===== config.mk =====
export PLATFORM = asap7
export DESIGN_NAME = key_action_scheduler
export DESIGN_NICKNAME = d
export VERILOG_FILES = /design/src/rtl/tetris_key_pkg.sv /design/src/rtl/key_repeat_fsm.sv /design/src/rtl/key_action_scheduler.sv
export SDC_FILE = /design/constraint.sdc
export NUM_CORES = 1
export LEC_CHECK = 0
export BUFFER_PORTS_ARGS = -buffer_cell BUFx2_ASAP7_75t_R
export CAP_MARGIN = 20
export CORE_UTILIZATION = 35
export CORNER = BC
export CTS_CLUSTER_DIAMETER = 5
export DETAILED_ROUTE_END_ITERATION = 7
export MAX_ROUTING_LAYER = M5
export PLACE_DENSITY = 0.53
export SYNTH_ARGS = -nofsm -noshare
export SYNTH_HDL_FRONTEND = slang
export SYNTH_SLANG_ARGS = --single-unit

===== constraint.sdc =====
# times in ps, capacitances in fF
create_clock -name clk -period 340 [get_ports clk]
set_input_delay 68 -clock clk [delete_from_list [all_inputs] [get_ports clk]]
set_output_delay 68 -clock clk [all_outputs]
set_load 1 [all_outputs]

===== src/rtl/tetris_key_pkg.sv =====
// Shared definitions for the Tetris key action scheduler.
//   - key index constants into the 5-bit key bank (KEY_LEFT..KEY_DROP, KEY_CNT)
//   - 3-bit command codes presented to game logic (CMD_NONE..CMD_DROP)
//   - repeat FSM state encoding
//   - key_to_cmd(): maps a key index to its command code
package tetris_key_pkg;

  localparam int KEY_LEFT   = 0;
  localparam int KEY_RIGHT  = 1;
  localparam int KEY_DOWN   = 2;
  localparam int KEY_ROTATE = 3;
  localparam int KEY_DROP   = 4;
  localparam int KEY_CNT    = 5;

  localparam logic [2:0] CMD_NONE   = 3'd0;
  localparam logic [2:0] CMD_LEFT   = 3'd1;
  localparam logic [2:0] CMD_RIGHT  = 3'd2;
  localparam logic [2:0] CMD_DOWN   = 3'd3;
  localparam logic [2:0] CMD_ROTATE = 3'd4;
  localparam logic [2:0] CMD_DROP   = 3'd5;

  typedef enum logic [1:0] {
    RPT_IDLE   = 2'd0,
    RPT_DAS    = 2'd1,
    RPT_REPEAT = 2'd2
  } rpt_state_e;

  // Command codes are laid out as key index + 1.
  function automatic logic [2:0] key_to_cmd(input logic [2:0] key_idx);
    return key_idx + 3'd1;
  endfunction

endpackage


===== src/rtl/key_repeat_fsm.sv =====
// Auto-repeat generator for one movement key (LEFT, RIGHT or DOWN).
// Emits a one-cycle event on the press edge, then once after DAS_MS
// millisecond ticks of continuous hold, then every ARR_MS ticks.
// Ports:
//   clk       system clock
//   rst       asynchronous active-high reset
//   key_n_i   debounced key level, 0 = pressed
//   ms_tick_i one-cycle millisecond strobe
//   clr_i     forces IDLE and suppresses events (game not active)
//   event_o   one-cycle press / repeat event
module key_repeat_fsm
  import tetris_key_pkg::*;
#(
  parameter int DAS_MS = 170,
  parameter int ARR_MS = 50
) (
  input  logic clk,
  input  logic rst,
  input  logic key_n_i,
  input  logic ms_tick_i,
  input  logic clr_i,
  output logic event_o
);

  localparam logic [15:0] DAS_L = 16'(DAS_MS);
  localparam logic [15:0] ARR_L = 16'(ARR_MS);

  rpt_state_e  state_q, state_d;
  logic [15:0] hold_q, hold_d;
  logic        key_prev_q;
  logic        press;
  logic        das_done;
  logic        arr_done;

  // Previous level resets to "released" so a key held through reset
  // release produces a press on the first cycle afterwards.
  assign press    = key_prev_q & ~key_n_i;
  assign das_done = ms_tick_i && ((hold_q + 16'd1) == DAS_L);
  assign arr_done = ms_tick_i && ((hold_q + 16'd1) == ARR_L);

  always_ff @(posedge clk or posedge rst) begin
    if (rst) begin
      state_q    <= RPT_IDLE;
      hold_q     <= '0;
      key_prev_q <= 1'b1;
    end else begin
      state_q    <= state_d;
      hold_q     <= hold_d;
      key_prev_q <= key_n_i;
    end
  end

  always_comb begin
    state_d = state_q;
    hold_d  = hold_q;
    if (key_n_i || clr_i) begin
      state_d = RPT_IDLE;
      hold_d  = '0;
    end else begin
      case (state_q)
        RPT_IDLE: begin
          if (press) begin
            state_d = RPT_DAS;
            hold_d  = '0;
          end
        end
        RPT_DAS: begin
          if (ms_tick_i) begin
            if (das_done) begin
              state_d = RPT_REPEAT;
              hold_d  = '0;
            end else begin
              hold_d = hold_q + 16'd1;
            end
          end
        end
        RPT_REPEAT: begin
          if (ms_tick_i) begin
            hold_d = arr_done ? 16'd0 : hold_q + 16'd1;
          end
        end
        default: begin
          state_d = RPT_IDLE;
          hold_d  = '0;
        end
      endcase
    end
  end

  always_comb begin
    event_o = 1'b0;
    if (!key_n_i && !clr_i) begin
      case (state_q)
        RPT_IDLE:   event_o = press;
        RPT_DAS:    event_o = das_done;
        RPT_REPEAT: event_o = arr_done;
        default:    event_o = 1'b0;
      endcase
    end
  end

endmodule


===== src/rtl/key_action_scheduler.sv =====
// Key action scheduler: turns five debounced active-low key levels into a
// stream of move commands with a valid/ready handshake. LEFT/RIGHT/DOWN
// auto-repeat (DAS then ARR); ROTATE/DROP fire on press only. Events set
// sticky pending bits; an arbiter picks one pending key whenever no command
// is being offered.
// Build option: define KEY_SCHED_RR_ARB_EN for round-robin arbitration
// (search starts after the last granted key). Default is fixed priority
// DROP > ROTATE > LEFT > RIGHT > DOWN.
// Ports:
//   clk            system clock
//   rst            asynchronous active-high reset
//   keys_stable_i  [4:0] key levels, 0 = pressed ([0]L [1]R [2]D [3]ROT [4]DROP)
//   game_active_i  1 = accept key events
//   cmd_valid_o    command offered
//   cmd_code_o     [2:0] command code (0 NONE .. 5 DROP)
//   cmd_ready_i    game logic accepts the offered command
module key_action_scheduler
  import tetris_key_pkg::*;
#(
  parameter int CLK_FREQ = 50_000_000,
  parameter int DAS_MS   = 170,
  parameter int ARR_MS   = 50
) (
  input  logic       clk,
  input  logic       rst,
  input  logic [4:0] keys_stable_i,
  input  logic       game_active_i,
  output logic       cmd_valid_o,
  output logic [2:0] cmd_code_o,
  input  logic       cmd_ready_i
);

  localparam int TICK_DIV = CLK_FREQ / 1000;
  localparam int PRESC_W  = (TICK_DIV > 1) ? $clog2(TICK_DIV) : 1;
  localparam logic [PRESC_W-1:0] PRESC_LAST = PRESC_W'(TICK_DIV - 1);

  logic [PRESC_W-1:0]        presc_q, presc_d;
  logic                      ms_tick;
  logic [KEY_DROP:KEY_ROTATE] key_prev_q;
  logic [KEY_DROP:KEY_ROTATE] press_hi;
  logic [KEY_DOWN:KEY_LEFT]  rpt_event;
  logic [KEY_CNT-1:0]        events;
  logic [KEY_CNT-1:0]        pending_q, pending_d;
  logic                      cmd_valid_q, cmd_valid_d;
  logic [2:0]                cmd_code_q, cmd_code_d;
  logic                      accept;
  logic                      load;
  logic [2:0]                cur_idx;
  logic [2:0]                win_idx;

  // Millisecond prescaler.
  always_comb begin
    ms_tick = (presc_q == PRESC_LAST);
    presc_d = ms_tick ? '0 : presc_q + 1'b1;
  end

  // Press detect for the non-repeating keys; movement keys detect their own
  // press inside the repeat FSM.
  assign press_hi = key_prev_q & ~keys_stable_i[KEY_DROP:KEY_ROTATE];

  generate
    for (genvar gi = KEY_LEFT; gi <= KEY_DOWN; gi++) begin : g_rpt
      key_repeat_fsm #(
        .DAS_MS (DAS_MS),
        .ARR_MS (ARR_MS)
      ) u_rpt (
        .clk       (clk),
        .rst       (rst),
        .key_n_i   (keys_stable_i[gi]),
        .ms_tick_i (ms_tick),
        .clr_i     (~game_active_i),
        .event_o   (rpt_event[gi])
      );
    end
  endgenerate

  assign events  = {press_hi, rpt_event} & {KEY_CNT{game_active_i}};
  assign accept  = cmd_valid_q & cmd_ready_i;
  assign cur_idx = cmd_code_q - 3'd1;

  // Pending set: accept clears the offered key first so a same-cycle event
  // re-sets it. Pausing the game wipes everything.
  always_comb begin
    pending_d = pending_q;
    for (int i = 0; i < KEY_CNT; i++) begin
      if (accept && (cur_idx == 3'(i))) pending_d[i] = 1'b0;
    end
    pending_d = pending_d | events;
    if (!game_active_i) pending_d = '0;
  end

`ifdef KEY_SCHED_RR_ARB_EN
  logic [2:0] rr_ptr_q, rr_ptr_d;
  logic [2:0] cand;
  logic       found;

  always_comb begin
    win_idx = 3'd0;
    found   = 1'b0;
    cand    = rr_ptr_q;
    for (int j = 0; j < KEY_CNT; j++) begin
      cand = (cand == 3'(KEY_CNT - 1)) ? 3'd0 : cand + 3'd1;
      if (!found && pending_q[cand]) begin
        found   = 1'b1;
        win_idx = cand;
      end
    end
    rr_ptr_d = load ? win_idx : rr_ptr_q;
  end

  // Pointer starts on the last index so index 0 is searched first.
  always_ff @(posedge clk or posedge rst) begin
    if (rst) rr_ptr_q <= 3'(KEY_CNT - 1);
    else     rr_ptr_q <= rr_ptr_d;
  end
`else
  always_comb begin
    if      (pending_q[KEY_DROP])   win_idx = 3'(KEY_DROP);
    else if (pending_q[KEY_ROTATE]) win_idx = 3'(KEY_ROTATE);
    else if (pending_q[KEY_LEFT])   win_idx = 3'(KEY_LEFT);
    else if (pending_q[KEY_RIGHT])  win_idx = 3'(KEY_RIGHT);
    else                            win_idx = 3'(KEY_DOWN);
  end
`endif

  // Output register: after an accept valid drops for one cycle, during which
  // the updated pending set is arbitrated.
  always_comb begin
    cmd_valid_d = cmd_valid_q;
    cmd_code_d  = cmd_code_q;
    load        = 1'b0;
    if (accept) begin
      cmd_valid_d = 1'b0;
      cmd_code_d  = CMD_NONE;
    end else if (!cmd_valid_q && game_active_i && (pending_q != '0)) begin
      cmd_valid_d = 1'b1;
      cmd_code_d  = key_to_cmd(win_idx);
      load        = 1'b1;
    end
  end

  always_ff @(posedge clk or posedge rst) begin
    if (rst) begin
      presc_q     <= '0;
      key_prev_q  <= '1;
      pending_q   <= '0;
      cmd_valid_q <= 1'b0;
      cmd_code_q  <= CMD_NONE;
    end else begin
      presc_q     <= presc_d;
      key_prev_q  <= keys_stable_i[KEY_DROP:KEY_ROTATE];
      pending_q   <= pending_d;
      cmd_valid_q <= cmd_valid_d;
      cmd_code_q  <= cmd_code_d;
    end
  end

  assign cmd_valid_o = cmd_valid_q;
  assign cmd_code_o  = cmd_code_q;

endmodule


==> metrics, run 1 <==
Worst slew margin 50.7%; design area 85.1 um^2; max-slew violations 0; Synth cell types 38; most frequent cells in the layout DFFASRHQNx1 (84), TIEHIx1 (84), INVx1 (77); final setup TNS 0 ps; Final Hold Viols 0; status finished, final reports clean; drc violations 0; die height 16.7 um; critical path depth 8; WL final 1400 um; Starting Density 35.5%; RSZ-0062 raised after global routing no; Post-CTS Resized 0; clock sink total 84; share of the clock period used by the worst path 92.5%; Post-Synthesis Cells 561; post-synthesis cell area 76.1 um^2; # IOs 13; Worst EP arrival 361 ps; synth-to-layout area growth 11.9%; crit-path max cell delay 55 ps; total CTS buffers 9; worst vdd ir 2.14 mV; wl on M2 617 um; Total Nets Final 667; CTS H-tree lvls 3; DR WL/cell 1.82 um; clk slew on worst S/H paths 19 ps; post-synthesis average cell area 0.136 um^2; PwrDens 7380 mW/mm^2; M4 wire length 75 um; DPL Wire Length 1010 um; #FFs+latches synth 84; chip width 16.7 um; antenna viol nets, final 0; final setup violation count 0; Setup Skew 3.21 ps; ANT cells 0; Finished Core Util 39.8%; worst-case clock buffer depth 2; MaxCap Viol Count 0; RePlAce Congestion 0.583; Crit path max-delay family simple AND/OR/NAND/NOR gates; Tmin final 314 ps; R2R cell count 8; total global-route track usage 8.14%; M3 WL 684 um; hold_buf cts 0; Worst Hold Class primary input to flip-flop; clock latency on the worst-skew pair 49 ps; total global routing overflow 0; leak pwr 0.0425 uW; vias in the first global route 4,893; worst-path cell chain OR5x1 -> OR4x1 -> OR3x1 -> OA22x2 -> OR4x1 -> AO22x2 -> AND2x2 -> AO22x2; dpl cell area 83.1 um^2; YS warnings 1; sequential share of the synthesized area 41.8%; CP endpoint kind flip-flop; CTS tree built; share of layout cells above drive strength 1 22.2%; Worst Tran Pin Value 158 ps; routed vias 5,409; die footprint 280 um^2; Port-buffer cells 12; core area 214 um^2; highest clock rate 3180 MHz; Vias/cell 7.02; post-CTS setup buffer count 0; WP data required 386 ps; crit start category flip-flop; # rows 54; crit path kind flip-flop to flip-flop; Root Driver BUFx4; CP bufs+invs 0; CP max-delay cell DFFASRHQNx1; first-pass GRT wire length 2330 um; CP max FO 22; total power 629 uW; hold depth 1; First DRT Iteration DRCs 138; pin count of the biggest net entering global routing 45; Pre-antenna DRT Iters 3
## cells by family after synthesis
| group | Yosys count | share of synthesized area [%] |
|---|---|---|
| AOI/OAI and AO/OA | 140 | 20.2 |
| xor gates and xnor gates | 18 | 3.79 |
| buffers and inverters | 102 | 7.13 |
| DFF | 84 | 41.8 |
| other | 1 | 0.0575 |
| and+or+nand+nor | 216 | 26.9 |
## synthesized netlist by cell type, drive strengths merged
master,number,area [um^2]
XNOR2,13,2.08
NOR2,24,2.10
AO22,9,1.25
OR2,22,1.92
AOI22,1,0.146
NOR3,4,0.642
INV,78,3.41
OA31,1,0.219
AND3,20,1.75
OR5,10,1.17
AO221,1,0.146
OR3,31,2.73
OAI22,10,1.46
AO21,52,4.56
NAND2,17,1.49
OR4,34,3.48
XOR2,5,0.802
OAI21,26,3.03
OA22,3,0.437
AO211,1,0.233
OA211,3,0.350
BUF,24,2.01
AND4,21,2.14
TIEHI,1,0.0437
NAND3,1,0.160
OA21,19,1.94
AND2,28,2.45
AO32,10,1.17
AOI21,4,0.467
DFFASRHQN,84,31.8
AND5,4,0.467
## path summary, 6_finish.rpt
| kind | slack, ps | endpoint | start |
|---|---|---|---|
| worst min-delay path | 18 | key_prev_q[4]$_DFF_PP1_ | keys_stable_i[4] |
| min in group asynchronous | 52 | g_rpt[0].u_rpt.state_q[0]$_DFFE_PP0P_ | rst |
| worst max register to register | 26 | g_rpt[1].u_rpt.hold_q[3]$_DFFE_PP0P_ | g_rpt[1].u_rpt.hold_q[3]$_DFFE_PP0P_ |
| max in group asynchronous | 209 | g_rpt[2].u_rpt.hold_q[2]$_DFFE_PP0P_ | rst |
| worst min register to register | 41 | presc_q[0]$_DFF_PP0_ | presc_q[0]$_DFF_PP0_ |
| worst max-delay path | 26 | g_rpt[1].u_rpt.hold_q[3]$_DFFE_PP0P_ | g_rpt[1].u_rpt.hold_q[3]$_DFFE_PP0P_ |
## registers in the layout, indices dropped and copies added (netlist names)
| name | cells |
|---|---|
| g_rpt.u_rpt.hold_q | 48 |
| presc_q | 16 |
| g_rpt.u_rpt.state_q | 6 |
| pending_q | 5 |
| cmd_code_o | 3 |
| g_rpt.u_rpt.key_prev_q | 3 |
| key_prev_q | 2 |
| cmd_valid_o | 1 |
## metal layers
layer / global-route usage [%] / share of wire [%] / up-vias
M5: 1.79 / 1.6 / 0
M7: - / 0 / -
M6: - / 0 / 0
M1: - / - / 2091
M4: 1.14 / 5.4 / 26
M2: 15.7 / 44 / 3086
M3: 12.0 / 49 / 206
## cell type report
cell class | count | area, um^2
tie cells | 84 | 3.67
fillers | 1051 | 129
flip-flops and latches | 84 | 31.8
inverters | 78 | 3.43
multi-input cells | 374 | 38.8
clock buffers | 14 | 1.91
repair buffers | 27 | 2.19
clock inverters | 2 | 0.146
well taps | 108 | 3.15
## metrics by stage
step / instances / hold slack (ps) / worst slack, ps
floorplan: 644 / 40.0 / 47.0
global placement: 755 / 41.5 / 30.9
detailed placement: 755 / 42.9 / 28.5
CTS: 771 / 16.2 / 26.9
global route: 771 / 14.8 / 16.9
finish: 771 / 18.3 / 25.6
## where the power goes
| part | switching, uW | internal (uW) |
|---|---|---|
| registers | 15.3 | 237 |
| clock network | 129 | 145 |
| logic | 62.1 | 40.1 |
Note: power is estimated with default switching activity, not from simulation.
==> inputs of run 2 (changes only) <==
Settings changed: PLACE_DENSITY 0.53 to 0.55.
Clock period 340 ps to 280 ps, I/O delays scaled along.
==> metrics, run 2 (same netlist as run 1, synthesis figures left out) <==
final worst setup slack 0.924 ps (-24.7 ps); vias in the first global route 5,294 (+8.2%); final setup violation count 0 (unchanged); ANT cells 0 (unchanged); Inst Count DP 819 (+8.5%); Worst slew margin 65.6% (+15 points); leak pwr 0.0543 uW (+28%); CP Launch Point g_rpt[1].u_rpt.hold_q[0]$_DFFE_PP0P_; pin count of the biggest net entering global routing 40 (-11%); clk slew on worst S/H paths 20 ps (about the same); worst-path cell chain OR5x1 -> OR4x1 -> OR3x1 -> OA22x2 -> OR4x1 -> AO22x2 -> BUFx6f -> AND5x2 -> AO21x1; r2r startpoint g_rpt[1].u_rpt.hold_q[0]$_DFFE_PP0P_; WL final 1490 um (+6.4%); worst vdd ir 3.11 mV (+45%); critical path's most frequent cell OR4x1; DPL Wire Length 1100 um (+8.3%); clock latency on the worst-skew pair 49 ps (about the same); Starting Density 35.5% (unchanged); crit-path max cell delay 45 ps (-10 ps); Vias/cell 6.79 (-3.2%); die height 16.7 um (unchanged); Port-buffer cells 12 (unchanged); Setup Skew 3.82 ps (+0.609 ps); WP data required 325 ps (-62 ps); CP endpoint kind flip-flop; CP max-delay cell DFFASRHQNx1; core area 214 um^2 (unchanged); highest clock rate 3580 MHz (+13%); Worst R2R Setup Slack 0.9 ps (-25 ps); Worst Hold Class primary input to flip-flop; RSZ-0062 raised after global routing yes; total global-route track usage 8.41% (+0.26 points); share of layout cells above drive strength 1 30.5% (+8.4 points); CP bufs+invs 1 (+1); total power 768 uW (+22%); share of the clock period used by the worst path 99.7% (+7.2 points); max reg flops 48 (unchanged); Crit path max-delay family simple AND/OR/NAND/NOR gates; total CTS buffers 9 (unchanged); Tmin final 279 ps (-35.3 ps); First DRT Iteration DRCs 162 (+17%); status finished, final reports clean; Worst EP arrival 324 ps (-37 ps); die footprint 280 um^2 (unchanged); final setup TNS 0 ps (unchanged); M2 Use GR 15.1% (-0.66 points); first-pass GRT wire length 2420 um (+3.7%); crit start category flip-flop; M4 usage in global routing 1.03% (-0.11 points); PwrDens 8300 mW/mm^2 (+12%); biggest regs g_rpt.u_rpt.hold_q: 48 flops, presc_q: 16 flops, g_rpt.u_rpt.state_q: 6 flops; MaxCap Viol Count 0 (unchanged); RePlAce Congestion 0.601 (+3.1%); pre-CTS setup slack -1.41 ps (-29.9 ps); antenna viol nets, final 0 (unchanged); synth-to-layout area growth 21.5%; CTS tree built; CP max FO 9 (-59%); DR WL/cell 1.76 um (-2.9%); total global routing overflow 0 (unchanged); Min-Delay Startpoint keys_stable_i[2]; Hold WS 5.64 ps (-12.6 ps); most frequent cells in the layout DFFASRHQNx1 (84), TIEHIx1 (84), BUFx3 (80); Largest Register g_rpt.u_rpt.hold_q; M3 Usage GRT 13.6% (+1.6 points); max-slew violations 0 (unchanged); routed vias 5,741 (+6.1%); clock sink total 84 (unchanged); CTS H-tree lvls 3 (unchanged); Worst Tran Pin Value 110 ps (-47.5 ps); busiest metal layer after global routing M2; Pre-antenna DRT Iters 6 (+3); worst-case clock buffer depth 2 (unchanged); chip width 16.7 um (unchanged); drc violations 0 (unchanged); crit path kind flip-flop to flip-flop; # rows 54 (unchanged); Root Driver BUFx4; Final Hold Viols 0 (unchanged); Post-Layout Cell Count 845 (+9.6%); Total Nets Final 741 (+11%); # IOs 13 (unchanged)
## run 2: worst reg2reg max path, delay by kind of cell (launching register included)
family	cells	stage delay (ps)
flops	1	45
compound gates	3	59
simple gates	5	156
buf+inv	1	16
## run 2: worst paths after layout
check                                                         to  cells after the start
max                        g_rpt[1].u_rpt.hold_q[15]$_DFFE_PP0P_                      9
min                          g_rpt[2].u_rpt.key_prev_q$_DFF_PP1_                      1
max reg2reg                g_rpt[1].u_rpt.hold_q[15]$_DFFE_PP0P_                      9
min reg2reg                              cmd_valid_o$_DFFE_PP0P_                      1
max in group asynchronous  g_rpt[2].u_rpt.hold_q[10]$_DFFE_PP0P_                      3
min in group asynchronous  g_rpt[0].u_rpt.state_q[1]$_DFFE_PP0P_                      2
## run 2: layer usage
layer | share of wire (%) | routed length, um
M3 | 51 | 767
M7 | 0 | 0
M2 | 42 | 627
M4 | 4.9 | 73
M6 | 0 | 0
M5 | 1.4 | 21
## run 2: stage by stage
step / instance area (um^2) / util (%)
after floorplan: 80.0 / -
after global placement: 89.1 / 41.6
after detailed placement: 89.1 / 41.6
after CTS: 91.3 / 42.6
after global routing: 92.5 / 43.2
final: 92.5 / 43.2
## run 2: report_power, final
| group | switching, uW | total (uW) | internal [uW] |
|---|---|---|---|
| registers | 18.0 | 305 | 287 |
| clock network | 157 | 329 | 173 |
| logic | 78.2 | 133 | 54.5 |
## run 2: layout make-up
cell class | count | area (um^2)
sequential | 84 | 31.8
timing repair buffer | 100 | 9.04
clock buffer | 14 | 1.87
tap | 108 | 3.15
multi-input combinational | 375 | 39.3
clock inverter | 2 | 0.146
fill | 1066 | 122
tie | 84 | 3.67
inverter | 78 | 3.43
## run 2: timing repair
action	4_1_cts	5_1_grt
resized for setup	2	4
hold buffers	0	0
setup endpoints to repair	9	33
setup buffers	1	8
pin swaps	4	23
cloned	0	1
==> inputs of run 3 (changes only) <==
Clock period 280 ps to 250 ps, I/O delays scaled along.
==> metrics, run 3 (same netlist as run 1, synthesis figures left out) <==
vias in the first global route 5,742 (+8.5%); worst vdd ir 3.46 mV (+11%); critical path's most frequent cell OR4x1; RSZ-0062 raised after global routing yes; Crit path max-delay family simple AND/OR/NAND/NOR gates; # rows 54 (unchanged); highest clock rate 3540 MHz (-1.1%); max-slew violations 0 (unchanged); WP data required 294 ps (-30 ps); RePlAce Congestion 0.613 (+1.9%); share of layout cells above drive strength 1 38.0% (+7.5 points); total CTS buffers 9 (unchanged); WL final 1630 um (+9.6%); CTS H-tree lvls 3 (unchanged); Vias/cell 6.55 (-3.6%); leading cell type in the layout, fill and taps excluded BUFx3; Seq pwr share 39.4% (-0.4 points); dpl cell area 93.9 um^2 (+5.3%); total global-route track usage 9.39% (+0.98 points); crit start category flip-flop; final worst setup slack -32.3 ps (-33.2 ps); Tmin final 282 ps (+3.19 ps); core area 214 um^2 (unchanged); Fillers 1,088 (+2.1%); clk slew on worst S/H paths 19 ps (about the same); sw frac 32.7% (-0.26 points); clock share of power 41.5% (-1.4 points); violated checks negative setup slack; Worst EP arrival 327 ps (+3 ps); CP max FO 8 (-1); die height 16.7 um (unchanged); biggest regs g_rpt.u_rpt.hold_q: 48 flops, presc_q: 16 flops, g_rpt.u_rpt.state_q: 6 flops; leak pwr 0.0661 uW (+22%); Setup Skew 4.29 ps (+0.473 ps); chip width 16.7 um (unchanged); crit path kind flip-flop to flip-flop; design area 100 um^2 (+8.4%); DR WL/cell 1.76 um (-0.21%); antenna viol nets, final 0 (unchanged); Worst Hold Class primary input to flip-flop; CP max-delay cell DFFASRHQNx1; Total Nets Final 825 (+11%); Worst Tran Pin Value 121 ps (+10.9 ps); Pint 586 uW (+14%); clock sink total 84 (unchanged); drc violations 0 (unchanged); Pre-antenna DRT Iters 4 (-2); routed vias 6,076 (+5.8%); Port-buffer cells 12 (unchanged); share of the clock period used by the worst path 113% (+13 points); ANT cells 0 (unchanged); sw power 284 uW (+13%); CP endpoint kind flip-flop; clock latency on the worst-skew pair 49 ps (about the same); Final Hold Viols 0 (unchanged); Root Driver BUFx4; worst-path cell chain OR5x1 -> OR4x1 -> OR3x1 -> OA22x2 -> OR4x1 -> AO22x2 -> BUFx6f -> AO21x1 -> AO32x1; final setup violation count 54 (+54); # IOs 13 (unchanged); Largest Register g_rpt.u_rpt.hold_q; die footprint 280 um^2 (unchanged); max reg flops 48 (unchanged); pin count of the biggest net entering global routing 24 (-40%); CP bufs+invs 1 (unchanged); Starting Density 35.5% (unchanged); PwrDens 8680 mW/mm^2 (+4.6%); Comb power frac 19.1% (+1.8 points); most frequent cells in the layout BUFx3 (148), DFFASRHQNx1 (84), TIEHIx1 (84); crit-path max cell delay 45 ps (about the same); total global routing overflow 0 (unchanged); First DRT Iteration DRCs 150 (-7.4%); final setup TNS -1113 ps (-1113 ps); MaxCap Viol Count 0 (unchanged); worst-case clock buffer depth 2 (unchanged); DPL Wire Length 1150 um (+5.3%); synth-to-layout area growth 31.7%; Worst slew margin 62.2% (-3.4 points); status finished, violations left; first-pass GRT wire length 2680 um (+11%); CTS tree built
==> run 3: cell types whose count changed in the layout (fill, tap and decap cells not counted), moves of 2 or more <==
cell,delta
BUFx3,+68
BUFx6f,+9
BUFx2,+4
BUFx8,+3
AO22x1,-2
AO22x2,+2
BUFx12,-2
INVx1,-2
INVx2,+2
INVx3,-2
==> run 3: repair_timing <==
item | 4_1_cts | 5_1_grt
cloned | 5 | 2
setup buffers | 21 | 13
hold endpoints to repair | 3 | 1
setup endpoints to repair | 54 | 55
hold buffers | 3 | 1
resized for setup | 11 | 12
pin swaps | 32 | 39
==> run 3: cell type report <==
cell class	count	area (um^2)	share of cell area [%]
Clock buffer	15	1.92	1.92
Inverter	78	3.46	3.45
Multi-Input combinational cell	378	39.6	39.5
Sequential cell	84	31.8	31.8
Tap cell	108	3.15	3.14
Tie cell	84	3.67	3.66
Timing Repair Buffer	181	16.6	16.6
==> run 3: metrics by stage <==
stage	utilization (%)	hold slack (ps)	worst slack, ps	instances	power (uW)
2_1_floorplan	-	40.0	-40.9	644	468
3_3_place_gp	43.8	42.7	-28.4	870	506
5_1_grt	46.8	4.89	-37.0	928	904
6_report	46.8	8.83	-32.3	928	871
4_1_cts	46.0	0.504	-29.0	913	876
3_5_place_dp	43.8	43.9	-29.3	870	507
==> run 3: final timing paths <==
path	start	to	slack [ps]	cells past startpoint
hold / removal	cmd_ready_i	cmd_valid_o$_DFFE_PP0P_	9	2
max in group asynchronous	rst	g_rpt[2].u_rpt.state_q[0]$_DFFE_PP0P_	170	3
min in group asynchronous	rst	g_rpt[1].u_rpt.state_q[0]$_DFFE_PP0P_	17	2
hold reg to reg	cmd_valid_o$_DFFE_PP0P_	cmd_valid_o$_DFFE_PP0P_	44	1
setup reg to reg	g_rpt[1].u_rpt.hold_q[2]$_DFFE_PP0P_	g_rpt[1].u_rpt.hold_q[1]$_DFFE_PP0P_	-32	9
setup / recovery	g_rpt[1].u_rpt.hold_q[2]$_DFFE_PP0P_	g_rpt[1].u_rpt.hold_q[1]$_DFFE_PP0P_	-32	9
==> run 3: power groups by stage <==
stage	clock network, uW	registers [uW]	logic [uW]
2_1_floorplan	0	349	119
3_3_place_gp	0	351	155
3_5_place_dp	0	351	156
4_1_cts	368	342	165
5_1_grt	384	344	176
6_report	362	343	166
==> run 3: per-layer routing <==
layer	routed length [um]	global-route usage, %
M4	89	1.08
M5	31	1.99
M2	676	17.1
M3	835	14.9
M7	0	-
M6	0	-
